**src/rtl/sync_barrier_ctrl.sv**
```systemverilog
// -----------------------------------------------------------------------------
// sync_barrier_ctrl
//   Central sync-barrier responder. Collects rising-edge barrier requests from
//   the participating cores, checks that they all carry the same barrier ID,
//   and releases every participant together with a one-cycle sync_enable.
//
// Ports
//   clk              system clock, rising edge
//   reset            asynchronous active-low reset
//   sync_barrier_in  per-core barrier IDs, core i at [i*W +: W]
//   sync_req_in      per-core request level (rising edge = arrival)
//   cfg_mask         participant mask (sampled while idle)
//   cfg_timeout      wait-cycle limit, 0 = no timeout
//   err_clear        clears error flags, leaves the error state
//   sync_enable      release pulse to the cores
//   barrier_id_out   ID of the current / last barrier
//   arrived          arrival bitmap of the current barrier
//   busy             barrier in progress (waiting or releasing)
//   err_timeout      sticky timeout error
//   err_id_mismatch  sticky barrier-ID mismatch error
//   barrier_count    completed barriers, wraps
// -----------------------------------------------------------------------------
module sync_barrier_ctrl #(
    parameter int N_CORES            = 4,
    parameter int SYNC_BARRIER_WIDTH = 8,
    parameter int TIMEOUT_WIDTH      = 16,
    parameter int COUNT_WIDTH        = 16
) (
    input  logic                                  clk,
    input  logic                                  reset,
    input  logic [N_CORES*SYNC_BARRIER_WIDTH-1:0] sync_barrier_in,
    input  logic [N_CORES-1:0]                    sync_req_in,
    input  logic [N_CORES-1:0]                    cfg_mask,
    input  logic [TIMEOUT_WIDTH-1:0]              cfg_timeout,
    input  logic                                  err_clear,
    output logic [N_CORES-1:0]                    sync_enable,
    output logic [SYNC_BARRIER_WIDTH-1:0]         barrier_id_out,
    output logic [N_CORES-1:0]                    arrived,
    output logic                                  busy,
    output logic                                  err_timeout,
    output logic                                  err_id_mismatch,
    output logic [COUNT_WIDTH-1:0]                barrier_count
);

    typedef enum logic [1:0] {
        S_IDLE    = 2'd0,
        S_WAIT    = 2'd1,
        S_RELEASE = 2'd2,
        S_ERROR   = 2'd3
    } state_t;

    state_t                          state_q;
    logic [N_CORES-1:0]              req_q;
    logic [N_CORES-1:0]              mask_q;
    logic [N_CORES-1:0]              arrived_q;
    logic [N_CORES-1:0]              sync_en_q;
    logic [SYNC_BARRIER_WIDTH-1:0]   bid_q;
    logic [TIMEOUT_WIDTH-1:0]        tcnt_q;
    logic [COUNT_WIDTH-1:0]          count_q;
    logic                            err_tmo_q;
    logic                            err_id_q;

    logic [SYNC_BARRIER_WIDTH-1:0]   core_id [N_CORES];
    logic [N_CORES-1:0]              rise;
    logic [N_CORES-1:0]              mask_eff;
    logic [N_CORES-1:0]              valid_rise;
    logic [N_CORES-1:0]              new_rise;
    logic [SYNC_BARRIER_WIDTH-1:0]   first_id;
    logic                            idle_mismatch;
    logic                            wait_mismatch;
    logic                            wait_done;
    logic                            tmo_hit;

    genvar g;
    generate
        for (g = 0; g < N_CORES; g++) begin : g_id
            assign core_id[g] = sync_barrier_in[g*SYNC_BARRIER_WIDTH +: SYNC_BARRIER_WIDTH];
        end
    endgenerate

    // While idle the mask register is being reloaded every cycle, so the
    // live cfg_mask is the mask that applies to an arrival in that cycle (and
    // is exactly what gets frozen into mask_q on the same edge). This also
    // lets a request that is already high out of reset count as an arrival.
    assign rise       = sync_req_in & ~req_q;
    assign mask_eff   = (state_q == S_IDLE) ? cfg_mask : mask_q;
    assign valid_rise = rise & mask_eff;
    // Repeat rises from cores that already arrived carry no information.
    assign new_rise   = valid_rise & ~arrived_q;
    assign wait_done  = ((arrived_q | valid_rise) == mask_q);
    assign tmo_hit    = (cfg_timeout != '0) &&
                        (tcnt_q == cfg_timeout - TIMEOUT_WIDTH'(1));

    always_comb begin
        // ID of the lowest-index valid riser names the barrier.
        first_id = '0;
        for (int i = N_CORES - 1; i >= 0; i--) begin
            if (valid_rise[i]) first_id = core_id[i];
        end
        idle_mismatch = 1'b0;
        wait_mismatch = 1'b0;
        for (int i = 0; i < N_CORES; i++) begin
            if (valid_rise[i] && core_id[i] != first_id) idle_mismatch = 1'b1;
            if (new_rise[i] && core_id[i] != bid_q)      wait_mismatch = 1'b1;
        end
    end

    always_ff @(posedge clk or negedge reset) begin
        if (!reset) begin
            state_q   <= S_IDLE;
            req_q     <= '0;
            mask_q    <= '0;
            arrived_q <= '0;
            sync_en_q <= '0;
            bid_q     <= '0;
            tcnt_q    <= '0;
            count_q   <= '0;
            err_tmo_q <= 1'b0;
            err_id_q  <= 1'b0;
        end else begin
            req_q     <= sync_req_in;
            sync_en_q <= '0;
            // A flag set in the same cycle below takes precedence over the clear.
            if (err_clear) begin
                err_tmo_q <= 1'b0;
                err_id_q  <= 1'b0;
            end
            case (state_q)
                S_IDLE: begin
                    mask_q <= cfg_mask;
                    if (valid_rise != '0) begin
                        bid_q     <= first_id;
                        arrived_q <= valid_rise;
                        tcnt_q    <= '0;
                        if (idle_mismatch) begin
                            err_id_q <= 1'b1;
                            state_q  <= S_ERROR;
                        end else if (valid_rise == cfg_mask) begin
                            sync_en_q <= cfg_mask;
                            state_q   <= S_RELEASE;
                        end else begin
                            state_q <= S_WAIT;
                        end
                    end
                end
                S_WAIT: begin
                    arrived_q <= arrived_q | valid_rise;
                    if (tcnt_q != '1) tcnt_q <= tcnt_q + TIMEOUT_WIDTH'(1);
                    // Priority: mismatch, then completion, then timeout.
                    if (wait_mismatch) begin
                        err_id_q <= 1'b1;
                        state_q  <= S_ERROR;
                    end else if (wait_done) begin
                        sync_en_q <= mask_q;
                        state_q   <= S_RELEASE;
                    end else if (tmo_hit) begin
                        err_tmo_q <= 1'b1;
                        state_q   <= S_ERROR;
                    end
                end
                S_RELEASE: begin
                    count_q   <= count_q + COUNT_WIDTH'(1);
                    arrived_q <= '0;
                    state_q   <= S_IDLE;
                end
                S_ERROR: begin
                    // arrived / barrier ID are held for debug until cleared.
                    if (err_clear) begin
                        arrived_q <= '0;
                        state_q   <= S_IDLE;
                    end
                end
                default: state_q <= S_IDLE;
            endcase
        end
    end

    assign sync_enable     = sync_en_q;
    assign barrier_id_out  = bid_q;
    assign arrived         = arrived_q;
    assign busy            = (state_q == S_WAIT) || (state_q == S_RELEASE);
    assign err_timeout     = err_tmo_q;
    assign err_id_mismatch = err_id_q;
    assign barrier_count   = count_q;

endmodule

```
**config.mk**
```make
export PLATFORM = ihp-sg13g2
export DESIGN_NAME = sync_barrier_ctrl
export DESIGN_NICKNAME = d
export VERILOG_FILES = /design/src/rtl/sync_barrier_ctrl.sv
export SDC_FILE = /design/constraint.sdc
export NUM_CORES = 1
export LEC_CHECK = 0
export BUFFER_PORTS_ARGS = -buffer_cell sg13g2_buf_2
export CORE_UTILIZATION = 45
export DETAILED_ROUTE_END_ITERATION = 10
export HOLD_SLACK_MARGIN = 0.12
export PLACE_DENSITY = 0.67
export SETUP_SLACK_MARGIN = 0.3
export SYNTH_ARGS = -nofsm -noshare
export SYNTH_HDL_FRONTEND = slang
export SYNTH_SLANG_ARGS = --single-unit
```
**constraint.sdc**
```tcl
create_clock -name clk -period 4.15 [get_ports clk]
set_input_delay 0.415 -clock clk [delete_from_list [all_inputs] [get_ports clk]]
set_output_delay 0.415 -clock clk [all_outputs]
set_load 0.02 [all_outputs]
```
---- Word level (Yosys, flattened, before mapping) ----
Index checks and enable logic that the tools add are counted.
storage, ports and cells
  register bits ........................... 60
  bits in latches ......................... 0
  memory bits (writable) .................. 0
  bits in read-only memories .............. 0
  bits of input ports ..................... 59
  output and inout bits ................... 35
  memories ................................ 0
operators by class
  add/sub/neg operators ................... 3
  multipliers ............................. 0
  div/mod/pow operators ................... 0
  $lt $le $gt $ge ......................... 0
  equal/unequal tests ..................... 19
  shifts and indexed selects .............. 0
  muxes and demuxes ....................... 43
  bitwise gates (word level) .............. 6
  reduce and logical (&&, ||, !) cells .... 18
operator list
  cell                                                count
  != test 8 bit                                       8
  adder 16 x 1 -> 16 bit, second input constant       2
  two-way mux 16 bit                                  2
  two-way mux 4 bit                                   8
  two-way mux 8 bit                                   4
  case mux 16 bit (2 select lines)                    1
  two-way mux 1 bit                                   17
  == test 16 bit                                      1
  != test 16 bit, second input constant               1
  case mux 4 bit (4 select lines)                     1
  nonzero test 16 bit                                 1
  subtractor 16 x 1 -> 16 bit, second input constant  1
  two-way mux 2 bit                                   7
  AND 4 bit                                           3
  logical AND 1 bit                                   9
  == test 4 bit                                       2
  inverter 4 bit                                      2
  case mux 2 bit (4 select lines)                     1
  case mux 4 bit (2 select lines)                     1
  AND reduction 3 bit                                 2
  == test 2 bit, second input constant                2
  != test 2 bit, second input constant                2
  != test 4 bit, second input constant                1
  bitwise OR 4 bit                                    1
  8 further kinds                                     9

---- Depth between registers and ports, before layout ----
Gate-level depths: netlist (run 1).
  word-level depth ........................ 16
  gate-level depth with buffers ........... 15

---- Worst setup path before layout (run 1) ----
Ideal clock, no wire load.
  path type ............................... reg-to-reg
  start point ............................. reg state_q[0]
  end point ............................... reg sync_en_q[0], in the netlist sync_enable[0]
  arrival time ............................ 1.870 ns
  required time ........................... 4.016 ns
  path slack .............................. 2.146 ns
  stages on the path, launching flop included .. 15
  path buffers ............................ 4
  cell sequence ........................... dfrbpq_1 > buf_16 > o21ai_1 > buf_4 > o21ai_1 > buf_4 > a221oi_1 > buf_4 > nand4_1 > o21ai_1 > xor2_1 > nor4_2 > a21o_1 > nand4_1 > o21ai_1
on the way
  elaborated cells on any way between the ends .. 39
RTL lines
  element                              line  RTL
  start: declaration                   52    state_t state_q;
  start signal: assignment             110   state_q <= S_IDLE;
  start signal: assignment             137   state_q <= S_ERROR;
  start signal: assignment             140   state_q <= S_RELEASE;
  logical NOT 2 bit (*)                86    assign mask_eff = (state_q == S_IDLE) ? cfg_mask : mask_q;
  two-way mux 4 bit (*)                -
  net mask_eff[2]                      65    logic [N_CORES-1:0] mask_eff;
  AND 4 bit (*)                        87    assign valid_rise = rise & mask_eff;
  two-way mux 8 bit (3 in a row)       98    if (valid_rise[i]) first_id = core_id[i];
  != test 8 bit                        103   if (valid_rise[i] && core_id[i] != first_id) idle_mismatch = 1'b1;
  logical AND 1 bit                    103
  two-way mux 1 bit (4 in a row)       103
  two-way mux 4 bit                    135   if (idle_mismatch) begin
  two-way mux 4 bit                    131   if (valid_rise != '0) begin
  case mux 4 bit (2 select lines) (*)  128   case (state_q)
  end signal: assignment               139   sync_en_q <= cfg_mask;
  end signal: assignment               154   sync_en_q <= mask_q;
  end: declaration                     56    logic [N_CORES-1:0] sync_en_q;
Mark *: on every way through the listed nets, which the timed path passes. The rest lies on a longest branch.
A chain may end at the register's enable or synchronous reset.

---- Worst setup path in the final report (run 1) ----
  start point ............................. reg state_q[1]
  end point ............................... reg sync_en_q[2], in the netlist sync_enable[2]
on the way
  word-level cells in the longest chain between the ends .. 16
  elaborated cells on any way between the ends .. 39
RTL lines
  element                              line
  logical NOT 2 bit                    86, 128
  two-way mux 4 bit                    -
  AND 4 bit                            87
  two-way mux 8 bit (4 in a row)       98
  != test 8 bit                        103
  logical AND 1 bit                    103
  two-way mux 1 bit (4 in a row)       103
  two-way mux 4 bit                    135
  two-way mux 4 bit                    131
  case mux 4 bit (2 select lines) (*)  128
Every way passes the cells marked *; elsewhere a longest branch is shown, timed or not.

==> reports/results.env, run 1 <==
PLACE_HPWL_MICRONS=14450
GRT_PASS1_VIAS=4291
TIGHTESTPINTRANSITION_NS=0.4766
POST_SYNTH_XOR_AREA_FRACTION_PCT=15.50
POSTSYNTHREGISTERBITS=60
MAX_CAP_VIOLATIONS=0
INITIAL_CORE_UTIL_PCT=45.61
GRT_USE_TOTAL_PCT=8.552
WORST-ENDPOINT-ARRIVAL_NS=2.69
SYNTH_COMPOUND_AREA_SHARE_PCT=14.12
CTSLONGESTPATHBUFFERS=2
PATH_CLK_SLEW_NS=0.03
CPMAXSTAGEDELAYCELL='sg13g2_nand4_1'
GLOBAL_ROUTE.OVERFLOW_TOTAL=0
GRT_SETUP_UNREPAIRED='no'
DIE_AREA_SQ_UM=28480
SYNTH_COMB_AREA_LEADER='simple AND/OR/NAND/NOR gates'
FILLCELLCOUNT=1061
ROOT_BUFFER='sg13g2_buf_4'
ANTENNA_VIOLATING_NETS_POST_ROUTE=0
HOLDCRITPATHCLASS='in2reg'
YOSYSWARNINGCOUNT=1
WORSTPATHCELLLIST='nor2_1, nand2_1, a221oi_1, buf_1, nand4_1, o21ai_1, xnor2_1, nand4_1, o21ai_1, nand4_1, o21ai_1'
ROUTE.DETAILED.VIAS_PER_INST=6.478
FIN_CRIT_NS=2.506
MAX_SLEW_MARGIN_PCT=80.99
FINAL.PERIOD_UTILIZATION_PCT=60.37
CLOCK_LATENCY_NS=0.33
CP.BUFFERS_INVERTERS=1
CRIT_PATH_START_KIND='flip-flop'
NUM_VIAS=4204
REG2REG_DEPTH=11
TRITONCTS='built'
CRITPATHMAXFANOUT=8
POWER-PER-CELL-AREA_nW_PER_UM2=256.5
GATE_COUNT_POST_SYNTH=544
HOLD_WS_NS=0.1828
SYN_AREA_SQ_UM=8052
POSTCTSSETUPBUFFERS=0
CRITICAL_PATH.STARTPOINT='state_q[1]'
AVGSYNTHCELLAREA_SQ_UM=14.80
POWER_LEAKAGE_nW=570.6
PORT_BUFFERS=93
DESIGN.PORTCOUNT=94
IRDROPWORSTVDD_V=0.003350
POSTSYNTHNETCOUNT=603
PLACED_AREA_SQ_UM=8729
INITIALDRTVIOLATIONCOUNT=343
LAYOUT-DRIVE-GT1-SHARE_PCT=17.72
SETUP.WORST_PATH.CLASS='reg2reg'
DIE-WIDTH_MICRONS=168.8
STATUS='finished, violations left'
POST_SYNTH_NUM_CELL_TYPES=32
DESIGN.FINAL.NETS=706
CLOCK.FMAX_GHz=0.3991
REG2REG_FROM='state_q[1]'
AREAGROWTHSYNTHTOFINISH_PCT=13.54
SYNTH_SIMPLE_GATE_AREA_SHARE_PCT=24.07
CRITICAL_PATH_RT_NS=4.34
CTSHTREEMAXLEVEL=4
COREAREA_SQ_UM=17650
LARGEST_NET_DEGREE_AT_THE_START_OF_GLOBAL_ROUTING=17
YOSYSSEQAREASHARE_PCT=36.50
GLOBALPLACE.CONGESTION=0.5200
YOSYS-MUX-AREA-FRACTION_PCT=3.380
RRSETUPSLACK_NS=1.64
NUMBER_OF_SETUP_VIOLATIONS_IN_THE_FINAL_REPORT=0
DIE_HEIGHT_MICRONS=168.8
STD_CELL_ROWS=35
CLOCK_BUFFER_COUNT_FROM_CTS=17
CRIT_FAMILY='simple AND/OR/NAND/NOR gates'
CLKSINKCOUNT=60
FINALMAXSLEWVIOLATIONS=0
SETUP.WORST_PATH.END_CLASS='flip-flop'
FINAL_AREA_SQ_UM=9143
CLOCK-SKEW-FINAL_NS=0.004406
CRIT_PATH_END='sync_enable[2]'
DRC_VIOLATIONS=0
CRITICAL_PATH_CELL_COUNT=11
ANTENNADIODECOUNT=0
NUMBER_OF_WELL_TAPS=0
NUMBER_OF_ANTENNA_VIOLATIONS_AT_THE_FIRST_CHECK_IN_GLOBAL_ROUTING=0
CTS_REPAIR_RESIZE_COUNT=0
CTS.HOLD.BUFFERS_ADDED=0
VIOLATIONS_IN_THE_FINAL_REPORTS='max-fanout violations'
WORST_R2R_END='sync_enable[2]'
DRV_FANOUT=1
DETAIL_ROUTE.FIRST_PASS.ITERATIONS=4
TNS_SETUP_NS=0
MAX_STAGE_DELAY_NS=0.30
DRT-TOTAL-WL_MICRONS=17590
HOLD_VIOL_FINAL=0
GRT_FIRST_PASS_WIRELENGTH_MICRONS=27780
POST_DRT_WL_PER_CELL_MICRONS=27.11
## layout make-up
class	count	area [sq um]	area share, %
Clock buffer	17	391.9	4.287
Clock inverter	4	21.77	0.2381
Inverter	23	125.2	1.369
Multi-Input combinational cell	421	4596	50.27
Sequential cell	60	2939	32.15
Timing Repair Buffer	124	1069	11.69
## flip-flops by register name, summed over array words and instances, names as in the netlist
register and count:
mask_q 4, req_q 4, sync_enable 4, err_timeout 1
err_id_mismatch 1, arrived 4, barrier_count 16, tcnt_q 16
barrier_id_out 8, state_q 2
## kinds of logic after synthesis
| family | Yosys count |
|---|---|
| buffers and inverters | 63 |
| AOI/OAI and AO/OA | 108 |
| and+or+nand+nor | 212 |
| muxes | 15 |
| xor gates and xnor gates | 86 |
| DFF | 60 |
## how the worst min path moves through the flow
| stage | from | to | slack [ns] | depth (start not counted) |
|---|---|---|---|---|
| final | sync_req_in[1] | req_q[1] | 0.18 | 1 |
| after global routing | sync_req_in[1] | req_q[1] | 0.15 | 1 |
| after CTS | sync_req_in[1] | req_q[1] | 0.16 | 1 |
| after detailed placement | barrier_count[15] | barrier_count[15] | 0.27 | 1 |
| after global placement | barrier_count[15] | barrier_count[15] | 0.27 | 1 |
| after floorplan | mask_q[0] | sync_enable[0] | 0.28 | 2 |
## per-stage QoR
step	std cells	utilization [%]	worst slack, ns	total power, mW
final	649	51.79	1.644	2.345
after global routing	649	51.79	1.426	2.480
after CTS	649	51.79	1.696	2.352
after detailed placement	628	49.45	1.608	1.887
after global placement	628	49.45	1.685	1.869
after floorplan	544	-	2.146	1.684
## power by group
part           total, mW  internal (mW)  switching [mW]
sequential          1.06          0.955           0.101
combinational      0.830          0.340           0.490
clock              0.460          0.292           0.167
total               2.35           1.59           0.758
## metal layers
layer | up-vias | wire, microns | GRT usage (%)
Metal4 | 0 | 624 | 0.1923
Metal1 | 2154 | - | -
Metal2 | 1912 | 9327 | 22.10
Metal5 | - | 0 | 0
Metal3 | 138 | 7642 | 12.97
## cell usage after synthesis (all sizes together)
master | number | area share [%]
and3 | 7 | 1.1
or4 | 1 | 0.18
a21o | 5 | 0.79
xnor2 | 64 | 12
and2 | 11 | 1.2
nor2b | 11 | 1.2
a21oi | 23 | 2.6
a221oi | 23 | 4.1
nor4 | 14 | 2.3
or2 | 5 | 0.56
mux2 | 15 | 3.4
dfrbpq | 60 | 37
buf | 40 | 4.9
nand3 | 19 | 2.1
nand2 | 52 | 4.8
nand2b | 2 | 0.23
nor2 | 41 | 3.7
inv | 23 | 1.6
nor3 | 14 | 1.6
o21ai | 49 | 5.5
nand4 | 24 | 3.2
nand3b | 6 | 0.95
xor2 | 22 | 4.0
and4 | 2 | 0.36
or3 | 3 | 0.47
a22oi | 8 | 1.1
## placed cells by master (no fill, tap or decap), drive strengths merged, types with 15 or more instances in the layout
cell,synthesis,final
buf,40,141
a221oi,23,23
inv,23,27
mux2,15,15
nand2,52,52
a21oi,23,23
xnor2,64,64
nand4,24,24
nor2,41,41
dfrbpq,60,60
nand3,19,19
o21ai,49,49
xor2,22,22
(Power assumes the default switching activity.)
==> inputs of run 2 (changes only) <==
- ABC_AREA: default -> 1
- clock period: 4.15 -> 2.6 ns (I/O delays scaled with it)
==> run 2 against run 1 <==
  * The flow still finishes with violations (max-fanout violations)
  * Power increased by 70%
  * Wire length increased by 4.9%
  * Worst hold slack got worse by 0.027 ns
  * Sequential power increased by 62%
  * Worst setup slack got worse by 1.2 ns
  * Die area decreased by 0.22%
  * Via count increased by 5.9%
  * Clock power increased by 61%
  * Sequential cell count unchanged
  * Largest cell class unchanged
==> reports/results.env, run 2 <==
STATUS='finished, violations left'  # unchanged
VIOLATIONS_IN_THE_FINAL_REPORTS='max-fanout violations'  # unchanged
ROOT_BUFFER='sg13g2_buf_4'  # unchanged
SYNTH_AREA_LEADER_CELL='sg13g2_dfrbpq_1'  # unchanged
AVGSYNTHCELLAREA_SQ_UM=12.89  # was 14.80 sq um
GRT_PASS1_VIAS=4435  # was 4,291
WORST-ENDPOINT-ARRIVAL_NS=2.32  # was 2.69 ns
POST_SYNTH_XOR_AREA_FRACTION_PCT=13.56  # was 15.50%
TIGHTESTPINTRANSITION_NS=0.3717  # was 0.4766 ns
GRT_FIRST_PASS_WIRELENGTH_MICRONS=28840  # was 27,780 microns
PATH_CLK_SLEW_NS=0.03  # about the same
SYNTH_MOST_COMMON_CELL='sg13g2_nand2_1'  # was sg13g2_xnor2_1
NUMBER_OF_SETUP_VIOLATIONS_IN_THE_FINAL_REPORT=0  # unchanged
SYN_AREA_SQ_UM=8031  # was 8052 sq um
ANTENNA_VIOLATING_NETS_POST_ROUTE=0  # unchanged
NUMBER_OF_WELL_TAPS=0  # unchanged
INITIALDRTVIOLATIONCOUNT=257  # was 343
CTSLONGESTPATHBUFFERS=2  # unchanged
CRITICAL_PATH_RT_NS=2.77  # was 4.34 ns
DRC_VIOLATIONS=0  # unchanged
YOSYS-TOP-CELLS-AREA='sg13g2_dfrbpq_1 (37%), sg13g2_nand2_1 (13%), sg13g2_xnor2_1 (7.2%), sg13g2_nor2_1 (6.3%), sg13g2_xor2_1 (6.3%)'  # was sg13g2_dfrbpq_1 (37%), sg13g2_xnor2_1 (12%), sg13g2_o21ai_1 (5.5%), sg13g2_nand2_1 (4.5%), sg13g2_a221oi_1 (4.1%)
POSTSYNTHNETCOUNT=682  # was 603
MAX_CAP_VIOLATIONS=0  # unchanged
HOLDCRITPATHCLASS='in2reg'  # unchanged
AREAGROWTHSYNTHTOFINISH_PCT=17.96  # was 13.54%
TNS_SETUP_NS=0  # unchanged
NETLIST_TOP_CELLS_COUNT='sg13g2_nand2_1 (143), sg13g2_nor2_1 (70), sg13g2_dfrbpq_1 (60)'  # was sg13g2_xnor2_1 (64), sg13g2_dfrbpq_1 (60), sg13g2_nand2_1 (50)
FINAL.PERIOD_UTILIZATION_PCT=82.61  # was 60.37%
DETAIL_ROUTE.FIRST_PASS.ITERATIONS=4  # unchanged
SYNTH_TOP_AREA_SHARE_PCT=36.60  # was 36.50%
MAX_SLEW_MARGIN_PCT=85.17  # was 80.99%
YS.FLOP_TYPE='sg13g2_dfrbpq_1'  # unchanged
CRIT_PATH_START_KIND='flip-flop'  # unchanged
FILLCELLCOUNT=1025  # was 1,061
TRITONCTS='built'  # unchanged
CRITPATHMAXFANOUT=8  # unchanged
ANTENNADIODECOUNT=0  # unchanged
GLOBALPLACE.CONGESTION=0.5328  # was 0.5200
CLKSINKCOUNT=60  # unchanged
FIN_CELLS=761  # was 649
YOSYSSEQAREASHARE_PCT=36.60  # was 36.50%
PORT_BUFFERS=93  # unchanged
NUM_VIAS=4454  # was 4,204
POST_SYNTH_NUM_CELL_TYPES=27  # was 32
MOST-COMMON-LAYOUT-CELLS='sg13g2_nand2_1 (136), sg13g2_buf_2 (100), sg13g2_nor2_1 (70)'  # was sg13g2_buf_2 (93), sg13g2_xnor2_1 (64), sg13g2_dfrbpq_1 (60)
IRDROPWORSTVDD_V=0.004257  # was 0.003350 V
STD_CELL_ROWS=34  # was 35
CLOCK-SKEW-FINAL_NS=0.006518  # was 0.004406 ns
DIE_AREA_SQ_UM=28420  # was 28,480 sq um
YOSYS-MUX-AREA-FRACTION_PCT=0  # was 3.380%
FIN_CRIT_NS=2.148  # was 2.506 ns
CTSHTREEMAXLEVEL=4  # unchanged
DP_SLACK_NS=0.2942  # was 1.608 ns
CLOCK_LATENCY_NS=0.32  # was 0.33 ns
POST_DRT_WL_PER_CELL_MICRONS=24.26  # was 27.11 microns
SETUP.WORST_PATH.CLASS='reg2reg'  # unchanged
CLOCK_BUFFER_COUNT_FROM_CTS=17  # unchanged
GATE_COUNT_POST_SYNTH=623  # was 544
DIE-WIDTH_MICRONS=168.6  # was 168.8 microns
POWER-PER-CELL-AREA_nW_PER_UM2=420.0  # was 256.5 nW/um^2
HOLD_WS_NS=0.1562  # was 0.1828 ns
CLOCK.FMAX_GHz=0.4656  # was 0.3991 GHz
FINALMAXSLEWVIOLATIONS=0  # unchanged
SETUP_WS_NS=0.4522  # was 1.644 ns
YOSYSWARNINGCOUNT=1  # unchanged
DRT-TOTAL-WL_MICRONS=18460  # was 17,590 microns
PLACED_CELLS=719  # was 628
GRT_SETUP_UNREPAIRED='yes'  # was no
PLACE_HPWL_MICRONS=14590  # was 14,450 microns
ROUTE.DETAILED.VIAS_PER_INST=5.853  # was 6.478
POSTSYNTHREGISTERBITS=60  # unchanged
NUMBER_OF_ANTENNA_VIOLATIONS_AT_THE_FIRST_CHECK_IN_GLOBAL_ROUTING=0  # unchanged
GRT_USE_TOTAL_PCT=8.839  # was 8.552%
FINAL_COMMON_CELL='sg13g2_nand2_1'  # was sg13g2_buf_2
GLOBAL_ROUTE.OVERFLOW_TOTAL=0  # unchanged
SYNTH_COMPOUND_AREA_SHARE_PCT=7.002  # was 14.12%
DRV_FANOUT=1  # unchanged
SETUP.WORST_PATH.END_CLASS='flip-flop'  # unchanged
LARGEST_NET_DEGREE_AT_THE_START_OF_GLOBAL_ROUTING=17  # unchanged
DESIGN.PORTCOUNT=94  # unchanged
DESIGN.FINAL.NETS=818  # was 706
HOLD_VIOL_FINAL=0  # unchanged
COREAREA_SQ_UM=17090  # was 17,650 sq um
LAYOUT-DRIVE-GT1-SHARE_PCT=20.37  # was 17.72%
SYNTH_COMB_AREA_LEADER='simple AND/OR/NAND/NOR gates'  # unchanged
SYNTH_SIMPLE_GATE_AREA_SHARE_PCT=35.41  # was 24.07%
POWER_LEAKAGE_nW=516.8  # was 570.6 nW
INITIAL_CORE_UTIL_PCT=47.00  # was 45.61%
DIE_HEIGHT_MICRONS=168.6  # was 168.8 microns
## run 2: cell families (layout without fill, tap and decap cells)
logic type,Yosys count,count (layout)
compound gates,60,60
xor+xnor,75,75
buf+inv,81,219
flops,60,60
simple gates,347,347
## run 2: power breakdown
group	switching [mW]	internal, mW
clock	0.274	0.466
sequential	0.172	1.55
combinational	0.938	0.578
## run 2: cell type report
type / count / area (sq um) / area share, %
multi-input combinational: 482 / 4532 / 47.85
inverter: 59 / 333.9 / 3.524
sequential: 60 / 2941 / 31.05
clock buffer: 17 / 391.9 / 4.137
timing repair buffer: 139 / 1252 / 13.22
clock inverter: 4 / 21.77 / 0.2298
## run 2: path summary, 6_finish.rpt
path / startpoint / end / slack [ns] / cells past startpoint
max: state_q[1] / barrier_id_out[3] / 0.45 / 14
min: err_clear / err_timeout / 0.16 / 4
max reg2reg: state_q[1] / barrier_id_out[3] / 0.45 / 14
min reg2reg: barrier_count[15] / barrier_count[15] / 0.28 / 1
max in group asynchronous: reset / tcnt_q[7] / 1.35 / 5
min in group asynchronous: reset / req_q[0] / 0.50 / 2
## run 2: repair_timing
action	4_1_cts	5_1_grt
hold buffers	4	1
setup buffers	1	15
setup endpoints to repair	7	23
gates resized for setup	2	18
endpoints found under the hold margin	4	3
gates cloned	0	0
pin swaps	1	7
## run 2: critical path, cell delays in order (launching register included)
cell,delay (ns)
sg13g2_dfrbpq_2,0.22
sg13g2_inv_1,0.09
sg13g2_nand2_2,0.13
sg13g2_nor2b_1,0.13
sg13g2_a21oi_2,0.14
sg13g2_buf_1,0.12
sg13g2_nor2_1,0.23
sg13g2_inv_1,0.10
sg13g2_nand3_1,0.06
sg13g2_inv_1,0.05
sg13g2_nor2_2,0.13
sg13g2_buf_1,0.19
sg13g2_buf_1,0.21
sg13g2_nor2_1,0.06
sg13g2_a21oi_1,0.13
## run 2: metal layers
metal	vias up	global-route usage, %	routed length (microns)
Metal4	4	0.6401	1133
Metal2	2002	22.37	9579
Metal5	-	0	38
Metal3	160	13.43	7712
Metal1	2288	-	-
## run 2: per-stage QoR
stage / utilization, % / total power [mW] / instance area, sq um
3_5_place_dp: 51.47 / 3.134 / 8794
5_1_grt: 55.44 / 4.222 / 9473
2_1_floorplan: - / 2.746 / 8031
3_3_place_gp: 51.47 / 3.112 / 8794
4_1_cts: 54.34 / 3.897 / 9286
6_report: 55.44 / 3.979 / 9473
==> inputs of run 3 (changes only) <==
- ABC_AREA: 1 -> 0
- clock period: 2.6 -> 2 ns (I/O delays scaled with it)
==> run 3 against run 2 <==
  * The flow finishes with violations (max-fanout violations, negative setup slack)
  * Combinational power grew 47%
  * Critical path depth grew 1
  * Clock skew increased by 0.0025 ns
  * Final cell count is 1.8% higher
  * First-iteration DRC count increased by 33%
  * Sequential share of layout area fell by 2.7 points
  * Fmax barely moved
  * Sequential power is 28% higher
  * Critical path type unchanged
  * Critical endpoint is now sync_enable[0]
==> reports/results.env, run 3 (synthesized netlist as in run 1, its figures left out) <==
STATUS='finished, violations left'  # unchanged
VIOLATIONS_IN_THE_FINAL_REPORTS='max-fanout violations, negative setup slack'  # was max-fanout violations
STD_CELL_ROWS=35  # was 34
POST_DRT_WL_PER_CELL_MICRONS=25.32  # was 24.26 microns
GRT_SETUP_UNREPAIRED='yes'  # unchanged
GRT_PASS1_VIAS=4603  # was 4,435
HOLDCRITPATHCLASS='in2reg'  # unchanged
CLOCK_LATENCY_NS=0.33  # was 0.32 ns
CPMAXSTAGEDELAYCELL='sg13g2_dfrbpq_2'  # was sg13g2_nor2_1
DIE_AREA_SQ_UM=28480  # was 28,420 sq um
CRITPATHMAXFANOUT=8  # unchanged
DESIGN.FINAL.NETS=821  # was 818
ANTENNADIODECOUNT=0  # unchanged
PORT_BUFFERS=93  # unchanged
TIGHTESTPINTRANSITION_NS=0.2566  # was 0.3717 ns
NUMBER_OF_WELL_TAPS=0  # unchanged
FINAL_AREA_SQ_UM=10400  # was 9473 sq um
GRT_FIRST_PASS_WIRELENGTH_MICRONS=29990  # was 28,840 microns
PLACED_AREA_SQ_UM=9197  # was 8794 sq um
GLOBAL_ROUTE.OVERFLOW_TOTAL=0  # unchanged
NUMBER_OF_SETUP_VIOLATIONS_IN_THE_FINAL_REPORT=9  # was 0
INITIALDRTVIOLATIONCOUNT=343  # was 257
CRITICAL_PATH_RT_NS=2.20  # was 2.77 ns
SETUP.WORST_PATH.CLASS='reg2reg'  # unchanged
INITIAL_CORE_UTIL_PCT=45.61  # was 47.00%
GLOBALPLACE.CONGESTION=0.5062  # was 0.5328
WORSTPATHCELLLIST='buf_2, o21ai_1, o21ai_1, a221oi_1, buf_2, buf_2, nand4_1, o21ai_1, buf_4, xnor2_1, nand4_1, o21ai_1, nand4_1, buf_4, o21ai_1'  # was inv_1, nand2_2, nor2b_1, a21oi_2, buf_1, nor2_1, inv_1, nand3_1, inv_1, nor2_2, buf_1, buf_1, nor2_1, a21oi_1
CLOCK.FMAX_GHz=0.4654  # was 0.4656 GHz
CP.BUFFERS_INVERTERS=5  # was 6
CLOCK-SKEW-FINAL_NS=0.009035  # was 0.006518 ns
CTSLONGESTPATHBUFFERS=2  # unchanged
IRDROPWORSTVDD_V=0.01302  # was 0.004257 V
CRIT_FAMILY='compound AO/OA/AOI/OAI gates'  # was buffers and inverters
CTSHTREEMAXLEVEL=4  # unchanged
DIE-WIDTH_MICRONS=168.8  # was 168.6 microns
DRT-TOTAL-WL_MICRONS=19620  # was 18,460 microns
SETUP_WS_NS=-0.1488  # was 0.4522 ns
HOLD_VIOL_FINAL=0  # unchanged
PLACE_HPWL_MICRONS=15170  # was 14,590 microns
FINAL.PERIOD_UTILIZATION_PCT=107.4  # was 82.61%
MAX_CAP_VIOLATIONS=0  # unchanged
POWER-PER-CELL-AREA_nW_PER_UM2=525.3  # was 420.0 nW/um^2
PATH_CLK_SLEW_NS=0.03  # about the same
REG2REG_FROM='state_q[1]'  # unchanged
CRITICAL_PATH.STARTPOINT='state_q[1]'  # unchanged
FINALMAXSLEWVIOLATIONS=0  # unchanged
CLKSINKCOUNT=60  # unchanged
FIN_CELLS=775  # was 761
DRC_VIOLATIONS=0  # unchanged
LAYOUT-DRIVE-GT1-SHARE_PCT=21.81  # was 20.37%
PLACED_CELLS=675  # was 719
ANTENNA_VIOLATING_NETS_POST_ROUTE=0  # unchanged
MAX_STAGE_DELAY_NS=0.19  # was 0.23 ns
NUM_VIAS=4788  # was 4,454
WORST-ENDPOINT-ARRIVAL_NS=2.35  # was 2.32 ns
CP_COMMON_CELL='sg13g2_o21ai_1'
POWER_LEAKAGE_nW=512.2  # was 516.8 nW
SETUP.WORST_PATH.END_CLASS='flip-flop'  # unchanged
FINAL_COMMON_CELL='sg13g2_buf_2'  # was sg13g2_nand2_1
DESIGN.PORTCOUNT=94  # unchanged
AREAGROWTHSYNTHTOFINISH_PCT=29.11  # was 17.96%
GRT_USE_TOTAL_PCT=9.152  # was 8.839%
CRIT_PATH_START_KIND='flip-flop'  # unchanged
ROOT_BUFFER='sg13g2_buf_4'  # unchanged
ROUTE.DETAILED.VIAS_PER_INST=6.178  # was 5.853
HOLD_WS_NS=0.1761  # was 0.1562 ns
FILLCELLCOUNT=981  # was 1,025
DIE_HEIGHT_MICRONS=168.8  # was 168.6 microns
DRV_FANOUT=1  # unchanged
FIN_CRIT_NS=2.149  # was 2.148 ns
COREAREA_SQ_UM=17650  # was 17,090 sq um
LARGEST_NET_DEGREE_AT_THE_START_OF_GLOBAL_ROUTING=17  # unchanged
DETAIL_ROUTE.FIRST_PASS.ITERATIONS=4  # unchanged
TNS_SETUP_NS=-1.034  # was 0 ns
CLOCK_BUFFER_COUNT_FROM_CTS=17  # unchanged
LAYOUT.CORE_UTILIZATION_PCT=58.89  # was 55.44%
HP-START='cfg_mask[0]'  # was err_clear
MOST-COMMON-LAYOUT-CELLS='sg13g2_buf_2 (116), sg13g2_buf_1 (112), sg13g2_xnor2_1 (64)'  # was sg13g2_nand2_1 (136), sg13g2_buf_2 (100), sg13g2_nor2_1 (70)
NUMBER_OF_ANTENNA_VIOLATIONS_AT_THE_FIRST_CHECK_IN_GLOBAL_ROUTING=0  # unchanged
TRITONCTS='built'  # unchanged
MAX_SLEW_MARGIN_PCT=89.77  # was 85.17%
run 3: cell types whose count changed in the layout (fill, tap and decap cells not counted), moves of 14 or more:
| cell | delta |
|---|---|
| sg13g2_nand2_1 | -86 |
| sg13g2_buf_1 | +79 |
| sg13g2_nor2_1 | -34 |
| sg13g2_inv_1 | -33 |
| sg13g2_o21ai_1 | +30 |
| sg13g2_nand3_1 | -29 |
| sg13g2_xnor2_1 | +24 |
| sg13g2_a221oi_1 | +23 |
| sg13g2_nand2b_1 | -20 |
| sg13g2_buf_2 | +16 |
| sg13g2_nand4_1 | +15 |
| sg13g2_nand2_2 | -14 |
run 3: timing repair:
item | CTS | global route
hold endpoints to repair | 15 | 0
hold buffers | 10 | 0
setup buffers | 41 | 17
resized for setup | 12 | 19
endpoints found under the setup margin | 28 | 39
pin swaps | 29 | 19
run 3: worst paths after layout:
check	to	slack, ns	depth (start not counted)
worst max-delay path	sync_enable[0]	-0.15	15
worst min-delay path	mask_q[0]	0.18	2
worst max register to register	sync_enable[0]	-0.15	15
worst min register to register	err_timeout	0.29	2
max in group asynchronous	barrier_id_out[6]	1.00	4
min in group asynchronous	barrier_count[0]	0.46	2
run 3: where the power goes:
part           switching (mW)  internal (mW)
combinational            1.16           1.06
sequential              0.208           1.99
clock                   0.370          0.669
total                    1.74           3.72
run 3: cell type report:
cell class	instances	area, sq um	area share (%)
clock inverter	4	21.77	0.2094
clock buffer	28	471.7	4.538
timing repair buffer	239	2177	20.94
sequential	60	2948	28.36
multi-input combinational	421	4652	44.75
inverter	23	125.2	1.204
run 3: worst reg2reg max path: cells and delay by family, from the launching register on:
family | cells | stage delay, ns
simple gates | 3 | 0.39
buf+inv | 5 | 0.65
flops | 1 | 0.19
compound gates | 6 | 0.72
xor+xnor | 1 | 0.11
run 3: layer usage:
layer / vias to the layer above / wire length [microns] / GRT usage [%]
Metal4: 0 / 1082 / 0.1763
Metal1: 2409 / - / -
Metal3: 195 / 8280 / 13.64
Metal5: - / 0 / 0
Metal2: 2184 / 10260 / 23.99
run 3: stage by stage:
stage               worst slack, ns  total power [mW]
global placement            -0.1038             4.074
detailed placement          -0.1511             4.118
global route                -0.2551             5.758
floorplan                   0.06209             3.557
CTS                        -0.05281             5.317
finish                      -0.1488             5.462
